### src/rtl/cordic_pkg.sv
// Shared constants for the CORDIC output path: default sizes, the CSD
// decomposition of the gain-compensation constant K, and K as a real.
package cordic_pkg;

  localparam int CORDIC_WIDTH_DEF = 22;
  localparam int GUARD_BITS_DEF   = 4;
  localparam int FIFO_DEPTH_DEF   = 4;

  // K = 2^-1 + 2^-3 - 2^-6 - 2^-9 - 2^-12 + 2^-14 + 2^-16; the first
  // CSD_P1_TERMS terms form partial sum p1, the remainder form p2.
  localparam int CSD_TERMS    = 7;
  localparam int CSD_P1_TERMS = 4;
  localparam int CSD_SHIFT [CSD_TERMS] = '{1, 3, 6, 9, 12, 14, 16};
  localparam bit CSD_NEG   [CSD_TERMS] = '{1'b0, 1'b0, 1'b1, 1'b1, 1'b1, 1'b0, 1'b0};

  localparam real CORDIC_K = 0.607254028;

endpackage

### src/rtl/cordic_gain_fifo.sv
// First-word-fall-through FIFO used as a CORDIC output buffer; exposes
// occupancy so the producer can run credit-based flow control.
module cordic_gain_fifo #(
  parameter int WIDTH = 44,
  parameter int DEPTH = 4
) (
  input  logic                       clk,
  input  logic                       reset,
  input  logic                       push_i,
  input  logic [WIDTH-1:0]           data_i,
  input  logic                       pop_i,
  output logic [WIDTH-1:0]           data_o,
  output logic [$clog2(DEPTH+1)-1:0] count_o
);

  localparam int PW = (DEPTH > 1) ? $clog2(DEPTH) : 1;
  localparam int CW = $clog2(DEPTH + 1);

  logic [WIDTH-1:0] mem_q [DEPTH];
  logic [PW-1:0]    wrPtr_q;
  logic [PW-1:0]    rdPtr_q;
  logic [CW-1:0]    count_q;

  function automatic logic [PW-1:0] nextPtr(input logic [PW-1:0] p);
    return (p == PW'(DEPTH - 1)) ? '0 : p + PW'(1);
  endfunction

  // Storage is cleared on reset so the head never reads as X when empty.
  always_ff @(posedge clk) begin
    if (reset) begin
      wrPtr_q <= '0;
      rdPtr_q <= '0;
      count_q <= '0;
      for (int i = 0; i < DEPTH; i++) mem_q[i] <= '0;
    end else begin
      if (push_i) begin
        mem_q[wrPtr_q] <= data_i;
        wrPtr_q        <= nextPtr(wrPtr_q);
      end
      if (pop_i) rdPtr_q <= nextPtr(rdPtr_q);
      case ({push_i, pop_i})
        2'b10:   count_q <= count_q + CW'(1);
        2'b01:   count_q <= count_q - CW'(1);
        default: count_q <= count_q;
      endcase
    end
  end

  assign data_o  = mem_q[rdPtr_q];
  assign count_o = count_q;

  pushWhenFull: assert property (@(posedge clk) disable iff (reset)
    !(push_i && (count_q == CW'(DEPTH))));
  popWhenEmpty: assert property (@(posedge clk) disable iff (reset)
    !(pop_i && (count_q == '0)));

endmodule

### src/rtl/cordic_gain_comp.sv
// CORDIC gain compensation: x/y times K via a 2-stage CSD shift-add, buffered
// in a FWFT FIFO. Define CORDIC_GAIN_ROUND_EN for round-half-up reduction.
module cordic_gain_comp
  import cordic_pkg::*;
#(
  parameter int CORDIC_WIDTH = CORDIC_WIDTH_DEF,
  parameter int GUARD_BITS   = GUARD_BITS_DEF,
  parameter int FIFO_DEPTH   = FIFO_DEPTH_DEF
) (
  input  logic                              clk,
  input  logic                              reset,
  input  logic signed [CORDIC_WIDTH-1:0]    x_in,
  input  logic signed [CORDIC_WIDTH-1:0]    y_in,
  input  logic                              in_valid,
  output logic                              in_ready,
  output logic signed [CORDIC_WIDTH-1:0]    x_out,
  output logic signed [CORDIC_WIDTH-1:0]    y_out,
  output logic                              out_valid,
  input  logic                              out_ready,
  output logic [$clog2(FIFO_DEPTH+1)-1:0]   level,
  output logic                              drop_err,
  input  logic                              err_clr
);

  localparam int IW = CORDIC_WIDTH + GUARD_BITS + 1;
  localparam int CW = $clog2(FIFO_DEPTH + 1);

`ifdef CORDIC_GAIN_ROUND_EN
  localparam logic signed [IW-1:0] HALF_LSB = IW'(1) << (GUARD_BITS - 1);
`else
  localparam logic signed [IW-1:0] HALF_LSB = '0;
`endif

  logic                           acceptIn;
  logic                           s1Valid_q;
  logic                           s2Valid_q;
  logic                           dropErr_q;
  logic                           dropErr_d;
  logic [CW-1:0]                  fifoCount;
  logic [2*CORDIC_WIDTH-1:0]      fifoHead;
  logic signed [CORDIC_WIDTH-1:0] chanIn  [2];
  logic signed [CORDIC_WIDTH-1:0] chanOut [2];

  // Credits count samples already in the pipeline, so a write never meets a full FIFO.
  assign in_ready  = (int'(fifoCount) + int'(s1Valid_q) + int'(s2Valid_q)) < FIFO_DEPTH;
  assign acceptIn  = in_valid && in_ready;
  assign dropErr_d = (dropErr_q && !err_clr) || (in_valid && !in_ready);

  assign chanIn[0] = x_in;
  assign chanIn[1] = y_in;

  for (genvar ch = 0; ch < 2; ch++) begin : g_chan
    logic signed [IW-1:0]           ext;
    logic signed [IW-1:0]           p1_d;
    logic signed [IW-1:0]           p2_d;
    logic signed [IW-1:0]           p1_q;
    logic signed [IW-1:0]           p2_q;
    logic signed [IW-1:0]           sum_d;
    logic signed [CORDIC_WIDTH-1:0] red_d;
    logic signed [CORDIC_WIDTH-1:0] red_q;

    assign ext = IW'(chanIn[ch]) <<< GUARD_BITS;

    always_comb begin
      p1_d = '0;
      p2_d = '0;
      for (int i = 0; i < CSD_TERMS; i++) begin
        if (i < CSD_P1_TERMS)
          p1_d = CSD_NEG[i] ? p1_d - (ext >>> CSD_SHIFT[i]) : p1_d + (ext >>> CSD_SHIFT[i]);
        else
          p2_d = CSD_NEG[i] ? p2_d - (ext >>> CSD_SHIFT[i]) : p2_d + (ext >>> CSD_SHIFT[i]);
      end
    end

    assign sum_d = p1_q + p2_q + HALF_LSB;
    assign red_d = CORDIC_WIDTH'(sum_d >>> GUARD_BITS);

    always_ff @(posedge clk) begin
      if (acceptIn) begin
        p1_q <= p1_d;
        p2_q <= p2_d;
      end
      if (s1Valid_q) red_q <= red_d;
    end

    assign chanOut[ch] = red_q;
  end

  always_ff @(posedge clk) begin
    if (reset) begin
      s1Valid_q <= 1'b0;
      s2Valid_q <= 1'b0;
      dropErr_q <= 1'b0;
    end else begin
      s1Valid_q <= acceptIn;
      s2Valid_q <= s1Valid_q;
      dropErr_q <= dropErr_d;
    end
  end

  cordic_gain_fifo #(
    .WIDTH (2 * CORDIC_WIDTH),
    .DEPTH (FIFO_DEPTH)
  ) u_fifo (
    .clk     (clk),
    .reset   (reset),
    .push_i  (s2Valid_q),
    .data_i  ({chanOut[0], chanOut[1]}),
    .pop_i   (out_valid && out_ready),
    .data_o  (fifoHead),
    .count_o (fifoCount)
  );

  assign x_out     = fifoHead[2*CORDIC_WIDTH-1:CORDIC_WIDTH];
  assign y_out     = fifoHead[CORDIC_WIDTH-1:0];
  assign out_valid = (fifoCount != '0);
  assign level     = fifoCount;
  assign drop_err  = dropErr_q;

endmodule
### config.mk
export PLATFORM = ihp-sg13g2
export DESIGN_NAME = cordic_gain_comp
export DESIGN_NICKNAME = d
export VERILOG_FILES = /design/src/rtl/cordic_pkg.sv /design/src/rtl/cordic_gain_fifo.sv /design/src/rtl/cordic_gain_comp.sv
export SDC_FILE = /design/constraint.sdc
export NUM_CORES = 1
export LEC_CHECK = 0
export ABC_AREA = 1
export BUFFER_PORTS_ARGS = -buffer_cell sg13g2_buf_4
export CORE_MARGIN = 20
export CORE_UTILIZATION = 50
export CTS_CLUSTER_SIZE = 8
export DETAILED_ROUTE_END_ITERATION = 16
export PLACE_DENSITY = 0.68
export SLEW_MARGIN = 20
export SYNTH_ARGS = -nofsm -noshare
export SYNTH_HDL_FRONTEND = slang
export SYNTH_SLANG_ARGS = --single-unit
export TNS_END_PERCENT = 5
### constraint.sdc
create_clock -name clk -period 7.65 [get_ports clk]
set_clock_uncertainty 0.05 [all_clocks]
set_input_delay 1.53 -clock clk [delete_from_list [all_inputs] [get_ports clk]]
set_output_delay 1.53 -clock clk [all_outputs]
set_load 0.02 [all_outputs]
==> run_results.csv, run 1 <==
group,metric,value,unit
floorplanning,start_util,51.0,%
synth,yosysWarnings,1,
synth,synth.distinct_cells,33,
detailed_routing,drtPass1Iterations,4,
floorplanning,io-pin-count,99,
timing,tns,0,ns
clock_network,insertion_delay,0.31,ns
worst_setup_path,critPathArrivalTime,3.87,ns
synth,syn_inst,2740,
detailed_routing,post_drt_via_cell_ratio,5.41,
worst_setup_path,worstSetupStartpointType,"input pin",
detailed_routing,metal3WireLength,29900,microns
detailed_routing,wl_per_cell,20.3,microns
final_layout,drive_above_1_share,8.32,%
global_route,grt_pass1_wl,105000,microns
detailed_routing,ant_nets,0,
worst_setup_path,end_kind,"flop",
timing,finalCriticalPeriod,3.72,ns
global_route,track_usage,8.57,%
global_route,grt_pass1_vias,17900,
worst_setup_path,slowest_stage,"buf_1",
final_layout,multi_input_area,19000,sq um
timing,period_share,48.7,%
clock_network,clk_pin_slew,0.03,ns
detailed_routing,num_vias,17200,
clock_network,cts_buffers,48,
timing,hold_viol,0,
clock_network,h-tree-depth,3,
timing,setup_viol,0,
placement,place.port_buffers,98,
clock_network,cts_sinks,312,
synth,avgSynthCellArea,13.7,sq um
clock_network,cts_tree,"built",
synth,yosysMostFrequentCell,"nand2_1",
timing,rsz0062_at_grt,"false",
worst_setup_path,crit_path_frequent_cell,"nand2_2",
final_layout,area_delta_synth_final,13.5,%
placement,detailed_place_hpwl,52400,microns
floorplanning,core,73300,sq um
worst_setup_path,cpPeakStageDelay,0.17,ns
worst_setup_path,critical_path_class,"in -> reg",
job,drv_cap,0,
synth,muxShareOfSynthArea,2.18,%
min_path,hold_class,"reg -> reg",
floorplanning,nWellTaps,0,
timing,clock.fmax,268,MHz
clock_network,postCtsHoldBufs,0,
placement,place.gp.congestion,0.507,
clock_network,clockBufferDepth,3,
synth,netlist.area_leader.share,40.9,%
synth,synth_xor_area_share,9.35,%
floorplanning,fp.dieW,314,microns
detailed_routing,wl_metal2,33500,microns
detailed_routing,drt_iter0_markers,646,
final_layout,register_area,15300,sq um
global_route,grt_start_max_net_pins,9,
synth,synth_compound_area_share,15.0,%
timing,slew_headroom,75.4,%
detailed_routing,drc,0,
final_layout,layout.nets,3235,
worst_setup_path,cp_data_required_time,7.80,ns
detailed_routing,wl_metal4,1270,microns
pwr,power_density,143,nW/um^2
timing,drv_fanout,0,
synth,netlist_top_cells_count,"483 x nand2_1, 349 x nor2_1, 312 x dfrbpq_1",
clock_network,cts_setup_buffers,0,
worst_setup_path,worst-path-max-fanout,8,
synth,synthSimpleGateAreaFrac,24.4,%
final_layout,antenna_cells,0,
synth,yosys.area.top_type,"dfrbpq_1",
clock_network,cts_root_buf,"buf_8",
global_route,grt_overflow,0,
synth,synth.yosys.seq_area_share,40.9,%
global_route,antenna_found_initial,0,
placement,place_ws,3.59,ns
timing,setup_slack,3.93,ns
run_status,status,"completed",
floorplanning,row_count,71,
pwr,p_leak,2140,nW
floorplanning,dieArea,98300,sq um
synth,synthFlopType,"dfrbpq_1",
timing,worst_pin_slew,0.617,ns
clock_network,cts_resized,0,
synth,synth_seq_cells,312,
detailed_routing,wl,64600,microns
final_layout,final.fill_count,4105,
synth,synth_comb_area_leader,"simple AND/OR/NAND/NOR gates",
synth,syn-cell-area,37400,sq um
pwr,peakVddDrop,3.04,mV
timing,slew_violations,0,
floorplanning,die_h,314,microns
synth,synthTopCellsByArea,"dfrbpq_1 41%, nand2_1 9.4%, a21oi_1 7.5%, nor2_1 6.8%, xnor2_1 6.4%",
[per-layer routing]
metal   vias up  share of wire (%)  GRT usage, %
Metal1     9539                  -             -
Metal2     7502                 52          19.9
Metal3      198                 46          14.7
Metal4        0                2.0         0.248
Metal5        -                  0             0
[sequential cells by signal, summed over array words and instances, names as in the netlist, named ones only]
name            cells
u_fifo.mem_q      176
drop_err            1
u_fifo.count_o      3
u_fifo.wrPtr_q      2
g_chan.p1_q        52
u_fifo.rdPtr_q      2
g_chan.red_q       44
g_chan.p2_q        28
s1Valid_q           1
s2Valid_q           1
[power breakdown]
| part | internal (W) | total (W) | switching, W |
|---|---|---|---|
| logic | 0.000752 | 0.00189 | 0.00114 |
| clock network | 0.000843 | 0.00130 | 0.000459 |
| registers | 0.00269 | 0.00286 | 0.000167 |
| total | 0.00429 | 0.00606 | 0.00177 |
[cell type report]
class,count,area share (%)
multi-input combinational,2029,44.9
tie,312,5.33
sequential,312,36.0
timing repair buffer,259,6.10
inverter,224,2.90
clock buffer,49,4.77
[layout by cell type, fill, tap and decap left out, drive strengths merged, types with 45 or more instances in the layout]
master  instances
dfrbpq        312
nand3          46
xor2           76
mux2           45
buf           308
nand2b         61
tiehi         312
a21oi         322
nand2         566
inv           224
nor2b          88
nor2          352
xnor2         165
a22oi          46
o21ai         226
[per-stage QoR]
step	instances	utilization, %	hold WS, ns	area, sq um	total power (W)
CTS	3185	57.9	0.240	42400	0.00610
detailed placement	3136	55.1	0.231	40400	0.00479
global placement	3136	55.1	0.228	40400	0.00473
global route	3185	57.9	0.251	42400	0.00643
finish	3185	57.9	0.237	42400	0.00606
floorplan	3051	-	0.215	39700	0.00430
[critical path: cells and delay by family]
kind | cells | cell delay [ns]
AO/OA/AOI/OAI | 2 | 0.22
XOR/XNOR | 3 | 0.41
AND/OR/NAND/NOR | 25 | 1.30
buffers and inverters | 5 | 0.39
[logic make-up after synthesis]
kind of cell | count (synthesis)
AOI/OAI and AO/OA | 599
buffers and inverters | 398
xor gates and xnor gates | 241
muxes | 45
DFF | 312
and+or+nand+nor | 1144
other | 1
[path summary, 6_finish.rpt]
kind	start	endpoint	slack, ns	depth (start not counted)
setup / recovery	y_in[8]	g_chan[1].p1_q[24]$_DFFE_PP_	3.93	35
hold / removal	u_fifo.mem_q[2][16]$_SDFFCE_PN0P_	u_fifo.mem_q[2][16]$_SDFFCE_PN0P_	0.24	2
setup reg to reg	g_chan[1].p1_q[1]$_DFFE_PP_	g_chan[1].red_q[21]$_DFFE_PP_	5.18	28
hold reg to reg	u_fifo.mem_q[2][16]$_SDFFCE_PN0P_	u_fifo.mem_q[2][16]$_SDFFCE_PN0P_	0.24	2
No activity file was read; power rests on OpenSTA's default activity.
==> inputs of run 2 (changes only) <==
Settings changed: PLACE_DENSITY 0.68 to 0.71.
Clock period 7.65 ns to 3.1 ns, I/O delays scaled along.
==> run_results.csv, run 2 (synthesized netlist as in run 1, its figures left out) <==
group,metric,value,unit
clock_network,h-tree-depth,3,
clock_network,cts_buffers,48,
final_layout,regMostFlops,"u_fifo.mem_q",
timing,drv_fanout,0,
final_layout,layout.nets,3242,
global_route,grt_overflow,0,
final_layout,final.fill_count,4066,
final_layout,layout_commonest_cell,"nand2_1",
clock_network,postCtsHoldBufs,0,
worst_setup_path,worst-path-max-fanout,7,
clock_network,cts_sinks,312,
timing,setup_slack,0.417,ns
worst_setup_path,crit_path_frequent_cell,"nand2_2",
clock_network,clockBufferDepth,3,
detailed_routing,ant_nets,0,
worst_setup_path,timing.rr.end,"g_chan[1].red_q[20]$_DFFE_PP_",
job,drv_cap,0,
detailed_routing,drt_iter0_markers,744,
placement,place_ws,0.124,ns
timing,period_share,86.5,%
pwr,power_density,352,nW/um^2
final_layout,area_delta_synth_final,13.7,%
final_layout,drive_above_1_share,8.55,%
floorplanning,row_count,71,
min_path,hold_class,"reg -> reg",
floorplanning,dieArea,98300,sq um
floorplanning,io-pin-count,99,
detailed_routing,drtPass1Iterations,4,
final_layout,largest_register_ffs,176,
run_status,status,"completed",
worst_setup_path,cpPeakStageDelay,0.15,ns
floorplanning,core,73300,sq um
placement,detailed_place_hpwl,53000,microns
clock_network,clk_pin_slew,0.02,ns
min_path,hold_depth,2,
detailed_routing,wl_per_cell,20.4,microns
placement,place.port_buffers,98,
detailed_routing,metal3WireLength,30300,microns
detailed_routing,wl,65200,microns
timing,rsz0062_at_grt,"false",
placement,place.gp.congestion,0.501,
timing,slew_violations,0,
timing,worst_pin_slew,0.653,ns
floorplanning,die_h,314,microns
clock_network,cts_setup_buffers,0,
floorplanning,fp.dieW,314,microns
global_route,grt_start_max_net_pins,9,
timing,setup_viol,0,
detailed_routing,wl_metal4,1250,microns
detailed_routing,num_vias,17500,
timing,finalCriticalPeriod,2.68,ns
worst_setup_path,worstSetupStartpointType,"input pin",
worst_setup_path,end_kind,"flop",
detailed_routing,drc,0,
timing,hold_viol,0,
timing,slew_headroom,74.0,%
timing,clock.fmax,373,MHz
worst_setup_path,critical_path_class,"in -> reg",
pwr,peakVddDrop,11.5,mV
worst_setup_path,cp_data_required_time,3.24,ns
pwr,power,0.0150,W
floorplanning,start_util,51.0,%
global_route,track_usage,8.62,%
min_path,hold_end,"g_chan[0].red_q[7]$_DFFE_PP_",
worst_setup_path,reg2reg_depth,26,
global_route,grt_pass1_vias,17900,
global_route,grt_pass1_wl,106000,microns
min_path,worstHoldStart,"g_chan[0].red_q[7]$_DFFE_PP_",
clock_network,cts_resized,0,
clock_network,insertion_delay,0.32,ns
worst_setup_path,slowest_stage,"nor2b_1",
pwr,p_leak,2140,nW
floorplanning,nWellTaps,0,
final_layout,mostFrequentLayoutCells,"483 x nand2_1, 349 x nor2_1, 312 x dfrbpq_1, 312 x tiehi, 311 x a21oi_1",
global_route,antenna_found_initial,0,
clock_network,cts_root_buf,"buf_8",
final_layout,top_regs,"u_fifo.mem_q x176, g_chan.p1_q x52, g_chan.red_q x44",
worst_setup_path,critPathArrivalTime,2.82,ns
detailed_routing,post_drt_via_cell_ratio,5.49,
worst_setup_path,r2r_slack,0.60,ns
timing,tns,0,ns
clock_network,cts_tree,"built",
detailed_routing,wl_metal2,33700,microns
final_layout,antenna_cells,0,
worst_setup_path,r2r_start,"g_chan[1].p2_q[1]$_DFFE_PP_",
==> run 2: changes by cell type in the layout (fill, tap and decap cells not counted) <==
cell,delta
buf_1,-1
buf_2,+7
buf_8,+1
==> run 2: final cells by class <==
type | count | area [sq um] | area share, %
multi-input cells | 2029 | 19000 | 44.8
flip-flops and latches | 312 | 15300 | 35.9
repair buffers | 266 | 2670 | 6.28
clock buffers | 49 | 2030 | 4.77
tie cells | 312 | 2260 | 5.32
inverters | 224 | 1230 | 2.89
==> run 2: through the flow <==
stage | instance area [sq um] | hold slack, ns | util (%) | cells
after floorplan | 39700 | 0.215 | - | 3051
after global placement | 40500 | 0.227 | 55.2 | 3143
after detailed placement | 40500 | 0.231 | 55.2 | 3143
after CTS | 42500 | 0.239 | 58.0 | 3192
after global routing | 42500 | 0.251 | 58.0 | 3192
final | 42500 | 0.238 | 58.0 | 3192
==> run 2: worst max-delay path: cells and delay by family <==
family	cells	cell delay [ns]
buffers and inverters	3	0.25
and+or+nand+nor	24	1.73
xor gates and xnor gates	2	0.22
==> run 2: worst max-delay path by stage <==
stage / start / to / slack (ns)
2_1_floorplan: y_in[9] / g_chan[1].p1_q[24]$_DFFE_PP_ / 0.39
6_report: x_in[8] / g_chan[0].p1_q[23]$_DFFE_PP_ / 0.42
3_3_place_gp: y_in[6] / g_chan[1].p1_q[24]$_DFFE_PP_ / 0.19
5_1_grt: x_in[8] / g_chan[0].p1_q[23]$_DFFE_PP_ / 0.18
4_1_cts: y_in[6] / g_chan[1].p1_q[24]$_DFFE_PP_ / 0.46
3_5_place_dp: y_in[6] / g_chan[1].p1_q[24]$_DFFE_PP_ / 0.12
==> run 2: power breakdown <==
| group | internal, W | switching (W) |
|---|---|---|
| combinational | 0.00185 | 0.00284 |
| sequential | 0.00665 | 0.000403 |
| clock | 0.00208 | 0.00115 |
==> run 2: per-layer routing <==
layer	vias to the layer above	share of wire [%]	global-route usage (%)
Metal1	9569	-	-
Metal2	7698	52	20.0
Metal3	271	46	15.0
Metal4	2	1.9	0
Metal5	-	0.0061	0
==> inputs of run 3 (changes only) <==
Settings changed: PLACE_DENSITY 0.71 to 0.68.
Clock period 3.1 ns to 2.7 ns, I/O delays scaled along.
==> run_results.csv, run 3 (synthesized netlist as in run 1, its figures left out) <==
group,metric,value,unit
final_layout,antenna_cells,0,
global_route,track_usage,8.67,%
final_layout,regMostFlops,"u_fifo.mem_q",
final_layout,layout_commonest_cell,"nand2_1",
clock_network,cts_tree,"built",
worst_setup_path,crit_path_frequent_cell,"buf_1",
job,drv_cap,0,
worst_setup_path,critPathArrivalTime,2.91,ns
floorplanning,io-pin-count,99,
min_path,hold_class,"reg -> reg",
worst_setup_path,worstSetupStartpointType,"input pin",
detailed_routing,num_vias,18000,
pwr,peakVddDrop,12.8,mV
final_layout,final_cell_area,43700,sq um
pwr,p_leak,2070,nW
final_layout,final.fill_count,4041,
worst_setup_path,cp_data_required_time,2.83,ns
global_route,grt_pass1_vias,18100,
placement,place.port_buffers,98,
worst_setup_path,r2r_slack,0.23,ns
worst_setup_path,timing.rr.end,"g_chan[1].red_q[21]$_DFFE_PP_",
final_layout,multi_input_area,19100,sq um
timing,clock.fmax,360,MHz
worst_setup_path,slowest_stage,"xnor2_1",
final_layout,top_regs,"u_fifo.mem_q x176, g_chan.p1_q x52, g_chan.red_q x44",
global_route,grt_start_max_net_pins,9,
final_layout,largest_register_ffs,176,
timing,tns,-0.0772,ns
detailed_routing,post_drt_via_cell_ratio,5.38,
floorplanning,row_count,71,
final_layout,layout.nets,3390,
placement,placed_area,41200,sq um
final_layout,mostFrequentLayoutCells,"478 x nand2_1, 349 x nor2_1, 312 x dfrbpq_1, 312 x tiehi, 309 x a21oi_1",
detailed_routing,drtPass1Iterations,4,
worst_setup_path,reg2reg_depth,28,
clock_network,insertion_delay,0.32,ns
final_layout,area_delta_synth_final,16.9,%
worst_setup_path,critical_path_class,"in -> reg",
timing,rsz0062_at_grt,"true",
clock_network,cts_sinks,312,
run_status,violations,"setup timing",
placement,detailed_place_hpwl,53600,microns
final_layout,register_area,15300,sq um
timing,finalCriticalPeriod,2.78,ns
detailed_routing,wl_per_cell,20.0,microns
global_route,antenna_found_initial,0,
clock_network,clockBufferDepth,3,
pwr,power_density,401,nW/um^2
worst_setup_path,cpPeakStageDelay,0.19,ns
timing,period_share,103,%
floorplanning,dieArea,98300,sq um
worst_setup_path,crit_end,"g_chan[1].p1_q[5]$_DFFE_PP_",
worst_setup_path,startpoint,"y_in[6]",
global_route,grt_overflow,0,
clock_network,h-tree-depth,3,
worst_setup_path,worst-path-max-fanout,4,
timing,slew_violations,0,
floorplanning,nWellTaps,0,
timing,slew_headroom,74.1,%
detailed_routing,drt_iter0_markers,687,
placement,place.gp.congestion,0.508,
floorplanning,start_util,51.0,%
detailed_routing,drc,0,
timing,worst_pin_slew,0.649,ns
run_status,status,"finished, violations left",
timing,setup_viol,1,
floorplanning,core,73300,sq um
timing,drv_fanout,0,
timing,hold_viol,0,
clock_network,clk_pin_slew,0.03,ns
floorplanning,die_h,314,microns
detailed_routing,wl,66800,microns
worst_setup_path,end_kind,"flop",
worst_setup_path,r2r_start,"g_chan[1].p2_q[1]$_DFFE_PP_",
floorplanning,fp.dieW,314,microns
global_route,grt_pass1_wl,106000,microns
clock_network,cts_buffers,48,
clock_network,cts_root_buf,"buf_8",
timing,setup_slack,-0.0772,ns
final_layout,drive_above_1_share,8.77,%
detailed_routing,ant_nets,0,
run 3: per-stage QoR:
step           cells  power [W]  util [%]  setup slack (ns)  hold slack, ns
5_1_grt         3340     0.0186      59.7            -0.254           0.252
6_report        3340     0.0175      59.7           -0.0772           0.235
2_1_floorplan   3051     0.0122         -            0.0661           0.215
3_5_place_dp    3231     0.0137      56.2           -0.0665           0.230
4_1_cts         3280     0.0174      59.0            0.0860           0.239
3_3_place_gp    3231     0.0135      56.2           -0.0228           0.228
run 3: repair_timing:
item,in CTS,in global routing
hold buffers,0,0
setup buffers,0,60
endpoints found under the setup margin,0,12
gates resized for setup,0,13
run 3: cell type report:
type | count | share of cell area, %
Multi-Input combinational cell | 2029 | 43.7
Tie cell | 312 | 5.18
Timing Repair Buffer | 414 | 8.77
Sequential cell | 312 | 34.9
Clock buffer | 49 | 4.63
Inverter | 224 | 2.81
run 3: power breakdown:
part           switching [W]  total [W]  internal, W
Sequential          0.000475    0.00811      0.00763
Combinational        0.00338    0.00575      0.00236
Clock                0.00130    0.00369      0.00239
run 3: routing by layer:
metal	up-vias	global-route usage, %	routed length [microns]
Metal5	-	0	0
Metal4	0	0.113	1760
Metal2	7803	20.7	35100
Metal3	301	14.5	29900
Metal1	9851	-	-
run 3: worst min-delay path by stage:
stage | from | to | slack, ns | depth (start not counted)
2_1_floorplan | g_chan[0].p2_q[0]$_DFFE_PP_ | g_chan[0].p2_q[0]$_DFFE_PP_ | 0.22 | 2
3_3_place_gp | u_fifo.mem_q[2][20]$_SDFFCE_PN0P_ | u_fifo.mem_q[2][20]$_SDFFCE_PN0P_ | 0.23 | 2
3_5_place_dp | g_chan[1].p2_q[0]$_DFFE_PP_ | g_chan[1].p2_q[0]$_DFFE_PP_ | 0.23 | 2
4_1_cts | g_chan[1].p2_q[0]$_DFFE_PP_ | g_chan[1].p2_q[0]$_DFFE_PP_ | 0.24 | 2
5_1_grt | g_chan[1].p2_q[0]$_DFFE_PP_ | g_chan[1].p2_q[0]$_DFFE_PP_ | 0.25 | 2
6_report | g_chan[1].p2_q[0]$_DFFE_PP_ | g_chan[1].p2_q[0]$_DFFE_PP_ | 0.24 | 2
run 3: critical path: cells and delay by family:
family / cells / cell delay (ns)
and+or+nand+nor: 2 / 0.18
AOI/OAI and AO/OA: 2 / 0.25
buffers and inverters: 16 / 1.16
xor gates and xnor gates: 5 / 0.77
